===== src/rtl/pb_event_arbiter_pkg.sv =====
// ---------------------------------------------------------------------------
// pb_pkg
//   Shared definitions for the push-button event arbiter.
//   - pb_state_t   : arbiter FSM states (IDLE / PRESENT / HOLDOFF)
//   - PB_N_BTN_DEF : default number of button inputs
//   - id_w()       : width of a button index, max(1, clog2(n))
// ---------------------------------------------------------------------------
package pb_pkg;

    typedef enum logic [1:0] {
        ST_IDLE    = 2'd0,
        ST_PRESENT = 2'd1,
        ST_HOLDOFF = 2'd2
    } pb_state_t;

    localparam int PB_N_BTN_DEF = 4;

    // A single button still needs a 1-bit index.
    function automatic int id_w(input int n);
        if (n <= 2) begin
            return 1;
        end
        return $clog2(n);
    endfunction

endpackage


===== src/rtl/pb_event_arbiter_rr_select.sv =====
// ---------------------------------------------------------------------------
// pb_rr_select
//   Combinational round-robin picker. Finds the first set bit of `pending`
//   searching upward from `rr_ptr`, wrapping from N_BTN-1 back to 0.
//   Works for any N_BTN (no power-of-two assumption).
//
//   Ports:
//     pending     in  [N_BTN-1:0]  sticky pending flags
//     rr_ptr      in  [ID_W-1:0]   search start index (always < N_BTN)
//     any_pending out              at least one flag is set
//     sel_id      out [ID_W-1:0]   selected index (0 when nothing pending)
// ---------------------------------------------------------------------------
module pb_rr_select
    import pb_pkg::*;
#(
    parameter int N_BTN = PB_N_BTN_DEF,
    parameter int ID_W  = id_w(N_BTN)
) (
    input  logic [N_BTN-1:0] pending,
    input  logic [ID_W-1:0]  rr_ptr,
    output logic             any_pending,
    output logic [ID_W-1:0]  sel_id
);

    logic [2*N_BTN-1:0] doubled;
    logic [N_BTN-1:0]   rotated;
    logic               found;
    int                 pick;

    always_comb begin
        // Rotating a doubled copy right by rr_ptr puts index rr_ptr at bit 0;
        // the wrap then falls out naturally without needing N_BTN = 2^k.
        doubled     = {pending, pending} >> rr_ptr;
        rotated     = doubled[N_BTN-1:0];
        any_pending = |pending;
        found       = 1'b0;
        pick        = 0;
        for (int k = 0; k < N_BTN; k++) begin
            if (!found && rotated[k]) begin
                found = 1'b1;
                pick  = int'(rr_ptr) + k;
            end
        end
        if (pick >= N_BTN) begin
            pick = pick - N_BTN;
        end
        sel_id = ID_W'(pick);
    end

endmodule


===== src/rtl/pb_event_arbiter.sv =====
// ---------------------------------------------------------------------------
// pb_event_arbiter
//   Collects one-cycle button pulses into sticky pending flags and serves
//   them round-robin as a single event stream, with a programmable idle gap
//   after each accepted event and a saturating count of dropped presses.
//
//   Ports:
//     clk        in                 system clock, rising edge
//     rst_n      in                 asynchronous active-low reset
//     pb_pulse   in  [N_BTN-1:0]    one-cycle press pulses, one per button
//     evt_valid  out                event presented
//     evt_ready  in                 consumer accepts the event
//     evt_id     out [ID_W-1:0]     index of the presented button
//     pending    out [N_BTN-1:0]    sticky pending flags
//     drop_cnt   out [DROP_W-1:0]   saturating count of dropped presses
//     clr_drop   in                 synchronous clear of drop_cnt
//     fsm_state  out pb_state_t     current arbiter state (observability)
//
//   Handshake: an event transfers on a rising edge where evt_valid and
//   evt_ready are both 1. Once raised, evt_valid and evt_id hold steady until
//   that transfer; evt_ready is don't-care while evt_valid is 0 and may be
//   tied high.
//
//   Every output is a flop: evt_ready and pb_pulse only affect next-state
//   logic.
// ---------------------------------------------------------------------------
module pb_event_arbiter
    import pb_pkg::*;
#(
    parameter int  N_BTN   = PB_N_BTN_DEF,
    parameter int  HOLDOFF = 16,
    parameter int  DROP_W  = 8,
    localparam int ID_W    = id_w(N_BTN)
) (
    input  logic              clk,
    input  logic              rst_n,
    input  logic [N_BTN-1:0]  pb_pulse,
    output logic              evt_valid,
    input  logic              evt_ready,
    output logic [ID_W-1:0]   evt_id,
    output logic [N_BTN-1:0]  pending,
    output logic [DROP_W-1:0] drop_cnt,
    input  logic              clr_drop,
    output pb_state_t         fsm_state
);

    // Hold-off counter only needs to reach HOLDOFF-1.
    localparam int HC_W  = (HOLDOFF > 1) ? $clog2(HOLDOFF) : 1;
    // Enough bits to count every button dropping in the same cycle.
    localparam int CNT_W = $clog2(N_BTN + 1);
    localparam int SUM_W = DROP_W + CNT_W;

    pb_state_t         state;
    pb_state_t         state_nxt;
    logic [ID_W-1:0]   rr_ptr;
    logic [ID_W-1:0]   rr_ptr_nxt;
    logic [HC_W-1:0]   hold_cnt;
    logic [HC_W-1:0]   hold_cnt_nxt;
    logic              evt_valid_nxt;
    logic [ID_W-1:0]   evt_id_nxt;

    logic              any_pending;
    logic [ID_W-1:0]   sel_id;
    logic              handshake;
    logic              hold_done;

    logic [N_BTN-1:0]  clr_mask;
    logic [N_BTN-1:0]  drops;
    logic [N_BTN-1:0]  pending_nxt;
    logic [CNT_W-1:0]  drop_n;
    logic [SUM_W-1:0]  drop_base;
    logic [SUM_W-1:0]  drop_sum;
    logic [DROP_W-1:0] drop_cnt_nxt;

    pb_rr_select #(
        .N_BTN (N_BTN),
        .ID_W  (ID_W)
    ) u_rr_select (
        .pending     (pending),
        .rr_ptr      (rr_ptr),
        .any_pending (any_pending),
        .sel_id      (sel_id)
    );

    assign handshake = evt_valid & evt_ready;
    assign hold_done = (int'(hold_cnt) >= HOLDOFF - 1);
    assign fsm_state = state;

    // -------------------------------------------------------------------
    // FSM: state register
    // -------------------------------------------------------------------
    always_ff @(posedge clk or negedge rst_n) begin
        if (!rst_n) begin
            state <= ST_IDLE;
        end else begin
            state <= state_nxt;
        end
    end

    // -------------------------------------------------------------------
    // FSM: next state
    // -------------------------------------------------------------------
    always_comb begin
        state_nxt = state;
        case (state)
            ST_IDLE: begin
                if (any_pending) begin
                    state_nxt = ST_PRESENT;
                end
            end
            ST_PRESENT: begin
                if (handshake) begin
                    state_nxt = (HOLDOFF == 0) ? ST_IDLE : ST_HOLDOFF;
                end
            end
            ST_HOLDOFF: begin
                if (hold_done) begin
                    state_nxt = ST_IDLE;
                end
            end
            default: state_nxt = ST_IDLE;
        endcase
    end

    // -------------------------------------------------------------------
    // FSM: outputs (next values of the registered event/pointer/counter)
    // -------------------------------------------------------------------
    always_comb begin
        evt_valid_nxt = evt_valid;
        evt_id_nxt    = evt_id;
        rr_ptr_nxt    = rr_ptr;
        hold_cnt_nxt  = hold_cnt;
        clr_mask      = '0;
        case (state)
            ST_IDLE: begin
                hold_cnt_nxt = '0;
                if (any_pending) begin
                    evt_valid_nxt = 1'b1;
                    evt_id_nxt    = sel_id;
                    for (int i = 0; i < N_BTN; i++) begin
                        clr_mask[i] = (sel_id == ID_W'(i));
                    end
                end
            end
            ST_PRESENT: begin
                if (handshake) begin
                    evt_valid_nxt = 1'b0;
                    hold_cnt_nxt  = '0;
                    rr_ptr_nxt    = (int'(evt_id) == N_BTN - 1) ? '0
                                                                : evt_id + ID_W'(1);
                end
            end
            ST_HOLDOFF: begin
                hold_cnt_nxt = hold_done ? '0 : hold_cnt + HC_W'(1);
            end
            default: begin
                evt_valid_nxt = 1'b0;
                hold_cnt_nxt  = '0;
            end
        endcase
    end

    // -------------------------------------------------------------------
    // Pending flags and drop counting
    // -------------------------------------------------------------------
    always_comb begin
        // A press on the button being cleared this cycle simply re-arms it;
        // only presses landing on a flag that stays set are drops.
        drops       = pb_pulse & pending & ~clr_mask;
        pending_nxt = (pending & ~clr_mask) | pb_pulse;

        drop_n = '0;
        for (int i = 0; i < N_BTN; i++) begin
            drop_n = drop_n + CNT_W'(drops[i]);
        end

        // Clearing restarts from zero but still records this cycle's drops.
        drop_base = clr_drop ? '0 : SUM_W'(drop_cnt);
        drop_sum  = drop_base + SUM_W'(drop_n);
        if (drop_sum > SUM_W'({DROP_W{1'b1}})) begin
            drop_cnt_nxt = '1;
        end else begin
            drop_cnt_nxt = drop_sum[DROP_W-1:0];
        end
    end

    // -------------------------------------------------------------------
    // Datapath registers
    // -------------------------------------------------------------------
    always_ff @(posedge clk or negedge rst_n) begin
        if (!rst_n) begin
            evt_valid <= 1'b0;
            evt_id    <= '0;
            rr_ptr    <= '0;
            hold_cnt  <= '0;
            pending   <= '0;
            drop_cnt  <= '0;
        end else begin
            evt_valid <= evt_valid_nxt;
            evt_id    <= evt_id_nxt;
            rr_ptr    <= rr_ptr_nxt;
            hold_cnt  <= hold_cnt_nxt;
            pending   <= pending_nxt;
            drop_cnt  <= drop_cnt_nxt;
        end
    end

endmodule


===== config.mk =====
export PLATFORM = asap7
export DESIGN_NAME = pb_event_arbiter
export DESIGN_NICKNAME = d
export VERILOG_FILES = /design/src/rtl/pb_event_arbiter_pkg.sv /design/src/rtl/pb_event_arbiter_rr_select.sv /design/src/rtl/pb_event_arbiter.sv
export SDC_FILE = /design/constraint.sdc
export NUM_CORES = 1
export LEC_CHECK = 0
export BUFFER_PORTS_ARGS = -buffer_cell BUFx2_ASAP7_75t_R
export CAP_MARGIN = 10
export CORE_UTILIZATION = 50
export CORNER = TC
export DETAILED_ROUTE_END_ITERATION = 16
export PLACE_DENSITY = 0.73
export SLEW_MARGIN = 20
export SYNTH_ARGS = -nofsm -noshare
export SYNTH_HDL_FRONTEND = slang
export SYNTH_SLANG_ARGS = --single-unit

===== constraint.sdc =====
# times in ps, capacitances in fF
create_clock -name clk -period 770 [get_ports clk]
set_clock_uncertainty 20 [all_clocks]
set_input_delay 154 -clock clk [delete_from_list [all_inputs] [get_ports clk]]
set_output_delay 154 -clock clk [all_outputs]
set_load 2 [all_outputs]

**Word-level counts from Yosys, hierarchy flattened**

Index checks and enable logic that the tools add are counted.

- Reduce and logical (&&, ||, !) cells: 13
- Multipliers: 0
- Multiplexer cells: 23
- Bitwise gates (word level): 7
- Divide/modulo/power cells: 0
- Shifts and indexed selects: 1
- Add/subtract/negate cells: 10
- Magnitude comparators: 3
- Eq/ne operators: 9

Operators by type and width:

| kind | count |
|---|---|
| 2-to-1 mux 32 bit | 3 |
| greater-or-equal comparator 32 x 4 -> 1 bit, second input constant | 1 |
| 2-to-1 mux 4 bit | 4 |
| 2-to-1 mux 8 bit | 2 |
| AND 4 bit | 3 |
| 2-to-1 mux 2 bit | 6 |
| adder 8 x 3 -> 9 bit | 1 |
| > comparator 9 x 8 -> 1 bit, second input constant | 1 |
| one-hot mux 4 bit (2 select lines) | 1 |
| right shift 8 x 2 -> 4 bit | 1 |
| adder 2 x 2 -> 3 bit, second input constant | 2 |
| == test 2 x 1 -> 1 bit, second input constant | 3 |
| == test 2 bit, second input constant | 3 |
| inequality test 2 bit, second input constant | 3 |
| one-hot mux 2 bit (3 select lines) | 1 |
| AND reduction 3 bit | 2 |
| 2-to-1 mux 1 bit | 5 |
| adder 4 x 1 -> 4 bit, second input constant | 1 |
| greater-or-equal comparator 4 bit, second input constant | 1 |
| zero test 2 bit | 2 |
| NOT 4 bit | 1 |
| OR 4 bit | 1 |
| AND reduction 2 bit | 2 |
| OR reduction 4 bit | 1 |
| other kinds (11) | 15 |

- Flip-flop bits (word level): 23
- Latch bits: 0
- Input port bits: 8
- Word-level logic and storage cells: 73
- RAM bits: 0
- Memories: 0
- Memory bits (read-only): 0

**Logic depth before layout (Yosys ltp)**

Gate-level depths: netlist of the first run.

- Word-level depth: 24
- Depth in mapped cells: 14
- Mapped depth without buffers: 13

**Cells and area by module**

From an unflattened synthesis of the first run, not the netlist that was laid out.

- Cells, all modules: 143
- Area total of the unflattened synthesis: 19.450 um^2

By module, submodules not included:

| module | instances | area each (um^2) | cells each | seq. area each (um^2) |
|---|---|---|---|---|
| pb_event_arbiter | 1 | 18.065 | 128 | 8.719 |
| pb_rr_select | 1 | 1.385 | 15 | 0.000 |

**Least setup slack after synthesis of the first run**

Ideal clock, no wire load.

- Path kind: register to register
- From: register rr_ptr[0]
- To: register drop_cnt[6]
- Required time: 742.3 ps
- Stages on the path, launching flop included: 15
- Slack: 254.5 ps
- Data arrival time: 487.9 ps
- Buffers on the path: 1
- Cells stage by stage: DFFASRHQNx1 > AND2x2 > AO32x1 > BUFx3 > OA21x2 > AO21x1 > FAx1 > INVx1 > FAx1 > INVx1 > FAx1 > INVx1 > OR4x1 > OR4x1 > AND2x4

- Word-level cells in the longest chain between the ends: 24

RTL lines:

| item | RTL line | RTL |
|---|---|---|
| from (decl) | pb_event_arbiter.sv:55 | `logic [ID_W-1:0] rr_ptr;` |
| from (signal assigned) | pb_event_arbiter.sv:201 | `rr_ptr <= rr_ptr_nxt;` |
| right shift 8 x 2 -> 4 bit | pb_event_arbiter_rr_select.sv:33 | `doubled = {pending, pending} >> rr_ptr;` |
| 2-to-1 mux 1 bit | pb_event_arbiter_rr_select.sv:39 | `if (!found && rotated[k]) begin` |
| zero test 1 bit | pb_event_arbiter_rr_select.sv:39 |  |
| logical AND 1 bit | pb_event_arbiter_rr_select.sv:39 |  |
| 2-to-1 mux 1 bit | pb_event_arbiter_rr_select.sv:39 |  |
| zero test 1 bit | pb_event_arbiter_rr_select.sv:39 |  |
| logical AND 1 bit | pb_event_arbiter_rr_select.sv:39 |  |
| 2-to-1 mux 1 bit | pb_event_arbiter_rr_select.sv:39 |  |
| [9 not listed] | -- |  |
| AND 4 bit (*) | pb_event_arbiter.sv:169 | `drops = pb_pulse & pending & ~clr_mask;` |
| adder 1 x 1 -> 2 bit | pb_event_arbiter.sv:174 | `drop_n = drop_n + CNT_W'(drops[i]);` |
| adder 2 x 1 -> 3 bit | pb_event_arbiter.sv:174 |  |
| adder 3 x 1 -> 3 bit (*) | pb_event_arbiter.sv:174 |  |
| adder 8 x 3 -> 9 bit (*) | pb_event_arbiter.sv:179 | `drop_sum = drop_base + SUM_W'(drop_n);` |
| > comparator 9 x 8 -> 1 bit | pb_event_arbiter.sv:180 | `if (drop_sum > SUM_W'({DROP_W{1'b1}})) begin` |
| 2-to-1 mux 8 bit (*) | pb_event_arbiter.sv:180 |  |
| net drop_cnt_nxt[6] | pb_event_arbiter.sv:73 | `logic [DROP_W-1:0] drop_cnt_nxt;` |
| to (signal assigned) | pb_event_arbiter.sv:204 | `drop_cnt <= drop_cnt_nxt;` |
| to (decl) | pb_event_arbiter.sv:42 | `output logic [DROP_W-1:0] drop_cnt,` |

Mark *: on every way through the listed nets, which the timed path passes. The rest lies on a longest branch.
A chain may end at the register's enable or synchronous reset.

**Worst setup path in the final report of the first run**

- From: register pending[1]
- To: register drop_cnt[1]

- Word-level cells in the longest chain between the ends: 24

RTL lines:

| item | RTL line | RTL |
|---|---|---|
| from (decl) | pb_event_arbiter.sv:41 | `output logic [N_BTN-1:0] pending,` |
| from (signal assigned) | pb_event_arbiter.sv:203 | `pending <= pending_nxt;` |
| right shift 8 x 2 -> 4 bit | pb_event_arbiter_rr_select.sv:33 |  |
| 2-to-1 mux 1 bit | pb_event_arbiter_rr_select.sv:39 |  |
| zero test 1 bit | pb_event_arbiter_rr_select.sv:39 |  |
| logical AND 1 bit | pb_event_arbiter_rr_select.sv:39 |  |
| 2-to-1 mux 1 bit | pb_event_arbiter_rr_select.sv:39 |  |
| zero test 1 bit | pb_event_arbiter_rr_select.sv:39 |  |
| logical AND 1 bit | pb_event_arbiter_rr_select.sv:39 |  |
| 2-to-1 mux 1 bit | pb_event_arbiter_rr_select.sv:39 |  |
| [9 not listed] | -- |  |
| AND 4 bit (*) | pb_event_arbiter.sv:169 |  |
| adder 1 x 1 -> 2 bit | pb_event_arbiter.sv:174 |  |
| adder 2 x 1 -> 3 bit | pb_event_arbiter.sv:174 |  |
| adder 3 x 1 -> 3 bit (*) | pb_event_arbiter.sv:174 |  |
| adder 8 x 3 -> 9 bit (*) | pb_event_arbiter.sv:179 |  |
| > comparator 9 x 8 -> 1 bit | pb_event_arbiter.sv:180 |  |
| 2-to-1 mux 8 bit (*) | pb_event_arbiter.sv:180 |  |
| net drop_cnt_nxt[1] | pb_event_arbiter.sv:73 |  |

Marked as above.

==> summary by stage, run 1 <==
Worst hold path
The endpoint of the worst hold path is hold_cnt[3]$_DFFE_PN0P_. The cell depth of the worst min-delay path is 1. The worst hold-check path type is reg -> reg. The startpoint identified for the worst hold timing path is hold_cnt[3]$_DFFE_PN0P_.

Logic synthesis
The distinct cell type count after synthesis is 38. The portion of the post-synthesis area used by sequential elements is 41.0%. Averaged over all synthesized cells, the footprint is 0.136 um2. The most common flop cell mapped by yosys is DFFASRHQNx1. The netlist area before placement is 21.3 um2. After synthesis, the share of flip-flops with an asynchronous set or reset is 100%. The yosys synthesis warning count is 1.

Counting flops and latches in the post-synthesis netlist gives 23. Synthesis produced a netlist whose cell count is 156.

Drt
After detailed routing, the total wire length is 392 um. The first TritonRoute pass finished after 2 iterations. In the routed design, unresolved DRC markers number 0. The detailed router put a total of 132 um of wire on M2.

Summing over every cut layer, the via total after detailed routing is 1518. The detail route stage leaves a number of antenna-violating nets equal to 0. After detailed routing, the average wire length per cell comes to 1.58 um. The M3 wire length is 200 um. The post-detailed-route via-to-cell ratio is 6.12.

After detailed routing, the M4 layer carries 44 um of wire. The first routing iteration left 21 violations.

Critical path
In this design, the largest share of critical-path delay is due to simple AND/OR/NAND/NOR gates. Walking the worst path, the cells encountered are NOR2x1, AO221x1, OR2x2, AO31x2, FAx1, INVx1, FAx1, INVx1, FAx1, INVx1, OR4x1, NOR2x1, OR2x2. The worst setup path is captured at a flip-flop. The slack of the worst reg-to-reg path is 223 ps. The endpoint identified for the worst register-to-register timing path is drop_cnt[1]$_DFF_PN0_. The worst setup path is launched from a flip-flop. Of all nets on the critical path, the largest fanout is 8. STA puts the critical path data required time at 785 ps. The critical path's largest stage delay is 95 ps.

Measured in cells, the most critical reg-to-reg path has a length of 13. The number of buffer and inverter instances along the worst setup path is 3. At the worst endpoint, the arrival time is 562 ps.

In this run the critical register-to-register path is launched from pending[1]$_DFF_PN0_. Among all stages on the critical path, the largest delay is contributed by DFFASRHQNx1. The critical path class is reg -> reg.

Global route
After global routing the overflow that remains totals 0. The global routing usage summed across all routing layers is 7.16%. Entering global routing, the biggest net connects 24 pins. The global-route wire length before repair is 652 um.

The via count of the first global-routing pass is 1490.

Floorplanning
The I/O pin count is 25. For this configuration, the core starts out at a cell density of 52.9%. The overall die width is 8.52 um. The core region is 40.2 um2. The floorplan step defined a die boundary enclosing 72.6 um2. The die is 8.52 um tall. The number of placement rows is 23.

Clock tree
The number of hold buffers added after CTS was 0. The clock sink count is 23. The root buffer cell chosen for the clock tree is BUFx2. Counting along the longest clock path gives a buffer depth of 2. The number of H-tree branching levels is 1. TritonCTS created 3 clock buffers. Buffers added to address setup during post-CTS repair amount to 0. The clock input transition at the sequential cells of the worst setup and hold paths is 39 ps.

In this run, post-CTS repair resized a total of 0 instances. Clock latency on the worst-skew pair, taken at its later pin, is 48 ps. TritonCTS built the clock tree.

Placed design
The half-perimeter wire length after placement is 317 um. The number of port buffers is 24. The worst setup timing slack at the placement stage is 226 ps.

At the end of routability-driven placement, the weighted congestion stood at 0.511.

Final layout
The repair_antennas step left the layout with diodes totalling 0. The fraction of final layout cells sized beyond drive strength 1 is 31.7%. The total number of nets in the final design is 214. The layout has 236 filler cells. At the end of the flow the core is filled with cells to 62.8%. The area growth from synthesis to layout is 18.8%.

Timing
The final count of pins violating max slew is 0. The count of endpoints failing hold in the final timing report came to 0. The fraction of the cycle the final worst path needs is 71.1%. Setup violations remaining at the end of the flow were counted as 0.

The remaining max-slew budget at the tightest pin is 66.1%. Setup repair after global routing left no endpoint under its margin. The maximum frequency from static timing analysis is 1830 MHz. For the pin with the worst max-slew slack, the measured transition is 108 ps.

The least setup slack across all paths after layout is 223 ps. The clock period could shrink to 547 ps. The aggregate negative setup slack is 0 ps.

Power and ir drop
For this design the static power due to leakage is 16.7 nW. The areal power density over the cells is 8840 mW/mm2. The worst-case IR drop observed on VDD is 2060 uV.

Status
The run finished with clean final reports.

Run
The tool flagged a number of max-cap violations equal to 0.
[state kept, by name, indices dropped and copies added (netlist names)]
register and cells:
pending 4, evt_id 2, drop_cnt 8, rr_ptr 2, evt_valid 1, hold_cnt 4
fsm_state 2
[where the power goes]
part | internal (mW) | total [mW] | switching [mW]
registers | 0.0503 | 0.0662 | 0.0160
clock network | 0.00532 | 0.0158 | 0.0105
logic | 0.0662 | 0.141 | 0.0752
[Yosys cell counts, drive strengths merged (3+ instances only)]
cell type,number,area [um2]
AOI21,3,0.350
NOR2,7,0.612
DFFASRHQN,23,8.72
AND2,6,0.583
OA21,3,0.306
BUF,4,0.335
AO21,14,1.22
INV,31,1.44
OR2,11,0.962
FA,3,0.612
AND3,5,0.437
NAND2,8,0.700
OR3,5,0.452
OR4,6,0.612
AO32,3,0.350
[worst max path at each step]
stage | startpoint | to | slack (ps) | cells after the start
after global placement | pb_pulse[1] | drop_cnt[6]$_DFF_PN0_ | 232 | 12
final | pending[1]$_DFF_PN0_ | drop_cnt[1]$_DFF_PN0_ | 223 | 13
after global routing | pending[1]$_DFF_PN0_ | drop_cnt[0]$_DFF_PN0_ | 195 | 13
after CTS | pending[1]$_DFF_PN0_ | drop_cnt[1]$_DFF_PN0_ | 222 | 13
after floorplan | rr_ptr[0]$_DFFE_PN0P_ | drop_cnt[6]$_DFF_PN0_ | 254 | 14
after detailed placement | pb_pulse[1] | drop_cnt[6]$_DFF_PN0_ | 226 | 12
[logic make-up after synthesis]
family | Yosys count | synth area share [%]
AND/OR/NAND/NOR | 52 | 22.8
AO/OA/AOI/OAI | 37 | 21.2
buffers and inverters | 35 | 8.36
flip-flops | 23 | 41.0
adder cells (fa/ha/maj) | 5 | 4.11
XOR/XNOR | 3 | 2.26
other | 1 | 0.206
[layer usage]
metal  vias to the layer above  part of all wire, %  global-route usage, %
M1                         585                    -                      -
M3                          83                   51                   15.1
M2                         836                   34                   15.3
M7                           -                    0                      0
M5                           0                  3.8                   2.42
M6                           0                    0                      0
M4                          14                   11                   2.07
[stage by stage]
stage	instances	hold WS, ps	instance area [um2]	power (mW)
floorplan	178	35.7	22.2	0.188
global placement	244	37.7	25.0	0.206
detailed placement	244	38.6	25.0	0.209
CTS	248	36.0	25.3	0.224
global route	248	38.2	25.3	0.233
finish	248	36.3	25.3	0.223
[layout by cell type (no fill, tap or decap), drive strengths merged, types with 3 or more instances in the layout]
master,instances
TIEHI,23
BUF,28
AND3,5
AO21,14
FA,3
AO32,3
NOR2,7
OA21,3
DFFASRHQN,23
AND2,6
AOI21,3
INV,31
NAND2,8
OR2,11
OR3,5
OR4,6
[final cells by class]
| cell class | count | area [um2] | area share (%) |
|---|---|---|---|
| Tap cell | 46 | 1.34 | 5.31 |
| Multi-Input combinational cell | 97 | 10.7 | 42.4 |
| Tie cell | 23 | 1.01 | 3.98 |
| Sequential cell | 23 | 8.72 | 34.5 |
| Inverter | 31 | 1.44 | 5.71 |
| Timing Repair Buffer | 24 | 1.75 | 6.92 |
| Clock buffer | 4 | 0.292 | 1.15 |
(Power assumes the default switching activity.)
==> run 2, diff against run 1 <==
clock period = 561 ps   (was 770 ps; I/O delays follow)
==> summary by stage, run 2 (synthesized netlist as in run 1, its figures left out) <==
Floorplanning
Row generation in the floorplan step produced 23 rows. For this configuration, the core starts out at a cell density of 52.9%. The die height is 8.52 um.

The I/O pin count is 25. The floorplan step defined a die boundary enclosing 72.6 um2. The overall die width is 8.52 um. The area of the core is 40.2 um2.

Final layout
Once layout is complete, the cells apart from fillers number 254. Leaving out fill and tap cells, the most frequent cells in the layout are 28 x INVx1, 28 x BUFx2, 23 x DFFASRHQNx1, 23 x TIEHIx1, 14 x AO21x1. The largest registers in the layout are drop_cnt: 8 flops, hold_cnt: 4 flops, pending: 4 flops. Relative to the synthesized area, the layout overhead comes to 21.6%.

The sequential cells in the finished layout cover a total of 8.72 um2. 0 antenna diodes ended up in the layout. The fraction of final layout cells sized beyond drive strength 1 is 33.7%. The number of fill cells is 227. The register with the most flip-flops in the layout has 8 of them. At the end of the flow, the number of nets in the layout was 220.

Measured on the finished design, the core utilization comes to 64.3%. The most flop-heavy register is drop_cnt. In the final layout, the multi-input gates occupy 10.7 um2.

Placed design
At the placement stage, the worst setup path has a slack of 27.5 ps. Once detailed placement completed, the half-perimeter wirelength came to 308 um. The total instance count after detailed placement is 249.

The number of port buffers is 24. The congestion estimate from routability-driven global placement came to 0.519.

Power and ir drop
The areal power density over the cells is 12400 mW/mm2. The leakage power figure is 17.6 nW. The worst-case IR drop observed on VDD is 3380 uV.

Global route
The global-route wire length before repair is 633 um. For this run the aggregate overflow at the end of global routing stands at 0. The via count of the first global-routing pass is 1484. The pin count of the biggest net entering global routing is 24. The global routing usage summed across all routing layers is 6.99%.

Timing
At the pin with the least slew margin, the transition time is 103 ps. Based on the critical path, the design can be clocked at up to 1870 MHz. The worst path in the final design needs a cycle of 534 ps, including I/O delays and setup. In the final timing run, aggregate negative setup slack is 0 ps. The tightest hold path in the finished design has a slack of 35.4 ps.

The remaining max-slew budget at the tightest pin is 67.7%. Setup repair after global routing left no endpoint under its margin. In the post-route analysis, the smallest setup slack over all paths is 26.9 ps. The final count of pins violating max slew came to 0.

Setup violations remaining at the end of the flow were counted as 0. The fraction of the cycle the final worst path needs is 95.2%. The count of endpoints failing hold in the final timing report is 0.

Critical path
STA puts the critical path data required time at 591 ps. The worst setup path is launched from a flip-flop. In this run the critical register-to-register path is launched from rr_ptr[0]$_DFFE_PN0P_. The worst register-to-register path ends at drop_cnt[6]$_DFF_PN0_. The worst path arrival time is 564 ps. The number of cells on the worst reg-to-reg path is 13.

The critical path class is reg -> reg. Of all nets on the critical path, the largest fanout is 5. The worst register-to-register path has a setup slack of 27 ps.

STA classifies the critical path endpoint as a flip-flop.

Clock tree
Clock tree synthesis found a total of 23 sinks. The clock tree buffer depth is 2. The clock latency on the worst-skew pair is 49 ps. The number of buffers created by CTS is 3.

TritonCTS built the clock tree. Post-CTS repair changed the size of 0 cells. The cts-stage hold buffer count is 0. The root buffer cell chosen for the clock tree is BUFx2. Clock-pin slew was measured on the worst setup and hold paths at 39 ps.

CTS built an H-tree with a depth of 1.

Drt
The final wirelength is 382 um. The final antenna-violating net count is 0. After detailed routing, the number of remaining DRC violations is 0. Dividing the detail-routed wire length by the instance count gives 1.50 um. The total via count after detailed routing is 1536.

The number of iterations in the first detailed-routing pass is 3. Dividing the detail-routed via count by the number of cells gives 6.05. The first routing iteration left 35 violations.

Worst hold path
The endpoint of the worst hold path is hold_cnt[3]$_DFFE_PN0P_. The min-delay analysis places its worst path in the category reg -> reg. The hold path startpoint is hold_cnt[3]$_DFFE_PN0P_. Along the worst hold path, the cell count comes to 1.

Run
The count of maximum capacitance violations is 0.

Status
The run finished with clean final reports.
==> run 2: cell count changes in the layout (fill, tap and decap cells not counted), sizes merged <==
cell  delta
BUF      +6
==> run 2: worst max-delay path by stage <==
stage                     startpoint               endpoint  slack [ps]  cells after the start
2_1_floorplan  rr_ptr[0]$_DFFE_PN0P_  drop_cnt[6]$_DFF_PN0_          45                     14
3_3_place_gp    pending[1]$_DFF_PN0_  drop_cnt[6]$_DFF_PN0_          34                     13
3_5_place_dp    pending[1]$_DFF_PN0_  drop_cnt[6]$_DFF_PN0_          28                     13
4_1_cts         pending[1]$_DFF_PN0_  drop_cnt[6]$_DFF_PN0_          24                     13
5_1_grt        rr_ptr[0]$_DFFE_PN0P_  drop_cnt[1]$_DFF_PN0_           1                     13
6_report       rr_ptr[0]$_DFFE_PN0P_  drop_cnt[6]$_DFF_PN0_          27                     13
==> run 2: layer usage <==
| layer | GRT usage [%] | routed length [um] | vias to the layer above | share of wire, % |
|---|---|---|---|---|
| M7 | 0 | 0 | - | 0 |
| M6 | 0 | 0 | 0 | 0 |
| M5 | 1.98 | 9 | 0 | 2.4 |
| M4 | 2.13 | 40 | 16 | 10 |
| M3 | 15.0 | 194 | 92 | 51 |
| M2 | 14.9 | 137 | 831 | 36 |
| M1 | - | - | 597 | - |
==> run 2: metrics by stage <==
| step | instance area [um2] | total power [mW] |
|---|---|---|
| finish | 25.9 | 0.320 |
| global route | 25.9 | 0.334 |
| CTS | 25.7 | 0.319 |
| detailed placement | 25.4 | 0.298 |
| global placement | 25.4 | 0.294 |
| floorplan | 22.2 | 0.258 |
==> run 2: area by class of cell <==
cell class / count / area share [%]
clock buffers: 4 / 1.13
inverters: 31 / 5.58
multi-input cells: 97 / 41.5
flip-flops and latches: 23 / 33.7
well taps: 46 / 5.19
tie cells: 23 / 3.89
repair buffers: 30 / 9.02
==> run 2: where the power goes <==
part	leakage (nW)	switching [mW]	internal, mW
clock	0.273	0.0145	0.00730
combinational	13.5	0.109	0.102
sequential	3.88	0.0180	0.0690
==> run 2: timing repair <==
item / CTS / global route
hold endpoints to repair: 0 / 0
setup buffers: 0 / 1
endpoints found under the setup margin: 0 / 4
==> run 2: worst max-delay path: stages, from the launching register on <==
cell and delay [ps]:
DFFASRHQNx1 85, AND2x2 35, AO21x1 26, AOI221x1 35
AO31x2 35, FAx1 41, INVx1 19, FAx1 37
INVx1 27, FAx1 40, INVx1 19, OR4x1 49
OR4x1 44, AND2x4 21
==> run 3, diff against run 2 <==
BUFFER_PORTS_ARGS = -buffer_cell BUFx4_ASAP7_75t_R   (was -buffer_cell BUFx2_ASAP7_75t_R)
==> summary by stage, run 3 (synthesized netlist as in run 1, its figures left out) <==
Timing
The maximum frequency from static timing analysis is 1850 MHz. The number of setup violations in the final report is 0. Measured against its own limit, the worst slew margin works out to 78.5%. The hold slack is 37.7 ps. The final count of pins violating max slew is 0.

The fraction of the cycle the final worst path needs is 96.5%. The aggregate negative setup slack is 0 ps. The count of endpoints failing hold in the final timing report is 0. The shortest period the worst path allows is 541 ps. Setup repair after global routing left no endpoint under its margin. For the pin with the worst max-slew slack, the measured transition is 68.8 ps.

Clock tree
The clock input transition at the sequential cells of the worst setup and hold paths is 39 ps. The clock latency on the worst-skew pair is 49 ps. CTS placed an instance of BUFx2 at the clock tree root. TritonCTS built the clock tree. The clock tree buffer depth is 2.

The cts-stage hold buffer count is 0. The clock sink count is 23. CTS built an H-tree with a depth of 1. The number of clock buffers added by TritonCTS is 3.

Critical path
In this design, the largest share of critical-path delay is due to simple AND/OR/NAND/NOR gates. The setup path with the least slack is of type reg -> reg. Walking the worst path, the cells encountered are AND2x2, AO21x1, AOI221x1, AO31x2, FAx1, INVx1, FAx1, INVx1, FAx1, INVx1, OR4x1, NOR2x1, OR2x2. The data required time at the worst endpoint is 576 ps.

The maximum fanout encountered on the critical timing path is 5. For this design, the slowest cell found on the critical path is DFFASRHQNx1. The timing startpoint of the critical path is rr_ptr[0]$_DFFE_PN0P_.

The number of buffer and inverter instances along the worst setup path is 3. The worst-case reg-to-reg path depth is 13. In this run the critical register-to-register path is captured at drop_cnt[1]$_DFF_PN0_. The element type at the critical path start is a flip-flop.

The setup check on the worst reg-to-reg path leaves a slack of 20 ps. In this design, the stage delay of the slowest critical-path cell is 85 ps. The beginning of the worst register-to-register path is rr_ptr[0]$_DFFE_PN0P_. The critical path capture point type is a flip-flop. Data on the critical path arrives at its endpoint at 556 ps.

Placed design
The total instance count after detailed placement is 247. The final weighted congestion in routability-driven placement is 0.510. The half-perimeter wire length after placement is 318 um. During placement, the flow inserted port buffers numbering 24.

Power and ir drop
The worst-case IR drop observed on VDD is 2940 uV. The leakage power figure is 19.4 nW. The design draws 334 uW. In this run the power density over the cells is 12500 mW/mm2.

Drt
Summing over every cut layer, the via total after detailed routing is 1568. The post-detailed-route via-to-cell ratio is 6.15. In this run, the number of DRC markers left after iteration 0 of detailed routing was 14.

The count of nets left with antenna violations once routing finished came out at 0. The final wirelength is 395 um. The average wire per cell in the routed design is 1.55 um. The number of DRC violations after detailed routing is 0. For this run, the detailed router's first-pass iteration total came to 2.

Floorplanning
For this configuration, the core starts out at a cell density of 52.9%. The total area inside the core boundary comes to 40.2 um2. During I/O placement, the number of pins put on the boundary was 25.

The full die area is 72.6 um2. The overall die width is 8.52 um. The number of placement rows is 23.

The die height is 8.52 um.

Worst hold path
The hold path startpoint is hold_cnt[3]$_DFFE_PN0P_. The endpoint of the worst hold path is hold_cnt[3]$_DFFE_PN0P_. The worst hold-check path type is reg -> reg. The cell depth of the worst min-delay path is 1.

Final layout
The repair_antennas step left the layout with diodes totalling 0. Summing all flip-flop and latch instances after layout gives 8.72 um2. Cells with a size suffix above 1 make up 34.4% of the layout. The final instance count without filler cells is 255. The total number of nets in the final design is 221. The library cells used most frequently in the layout, excluding fill and tap cells, are 28 x INVx1, 24 x BUFx4, 23 x DFFASRHQNx1, 23 x TIEHIx1, 14 x AO21x1. The final core area utilization is 66.3%.

The most flop-heavy register is drop_cnt. The largest registers in the layout are drop_cnt: 8 flops, hold_cnt: 4 flops, pending: 4 flops. Relative to the synthesized area, the layout overhead comes to 25.4%. The layout has 220 filler cells. The most frequent standard cell in the layout excluding fill and tap cells is INVx1. The flip-flop count of the largest register after layout is 8. The total area of multi-input combinational cells is 10.7 um2.

Status
The run finished with clean final reports.

Global route
The via count of the first global-routing pass is 1526. The global-route wire length before repair is 661 um. The aggregate global routing overflow is 0. Global routing consumed, over all layers together, 7.23% of the routing resources. The pin count of the biggest net entering global routing is 24.

Run
Across the run, the number of max-cap violations was 0.
[run 3: cell count changes in the layout (fill, tap and decap cells not counted), sizes merged]
| cell | previous run | this run |
|---|---|---|
| BUF | 34 | 35 |
[run 3: repair_timing]
item,4_1_cts,5_1_grt
setup buffers,0,4
resized for setup,0,1
endpoints found under the setup margin,0,6
endpoints found under the hold margin,0,0
[run 3: area by class of cell]
cell class / count / area share, %
clock buffers: 4 / 1.09
inverters: 31 / 5.41
multi-input cells: 97 / 40.3
flip-flops and latches: 23 / 32.7
well taps: 46 / 5.03
tie cells: 23 / 3.77
repair buffers: 31 / 11.7
[run 3: how the worst max path moves through the flow]
| stage | end | cells after the start |
|---|---|---|
| after floorplan | drop_cnt[6]$_DFF_PN0_ | 14 |
| after global placement | drop_cnt[6]$_DFF_PN0_ | 13 |
| after detailed placement | drop_cnt[6]$_DFF_PN0_ | 13 |
| after CTS | drop_cnt[6]$_DFF_PN0_ | 13 |
| after global routing | drop_cnt[1]$_DFF_PN0_ | 13 |
| final | drop_cnt[1]$_DFF_PN0_ | 13 |
[run 3: where the power goes]
group / switching (mW) / leakage, nW / internal, mW
Sequential: 0.0188 / 3.88 / 0.0690
Clock: 0.0147 / 0.273 / 0.00731
Combinational: 0.111 / 15.2 / 0.114
Total: 0.144 / 19.4 / 0.190
[run 3: per-layer routing]
layer / up-vias / wire, um / global-route usage, %
M7: - / 0 / 0
M2: 842 / 140 / 15.7
M4: 16 / 39 / 1.65
M3: 111 / 201 / 15.5
M1: 599 / - / -
M6: 0 / 0 / 0
M5: 0 / 13 / 2.29
[run 3: metrics by stage]
| step | area, um2 | worst slack (ps) |
|---|---|---|
| floorplan | 22.2 | 45.5 |
| global placement | 26.0 | 29.8 |
| detailed placement | 26.0 | 15.3 |
| CTS | 26.2 | 10.9 |
| global route | 26.7 | 3.28 |
| finish | 26.7 | 19.6 |
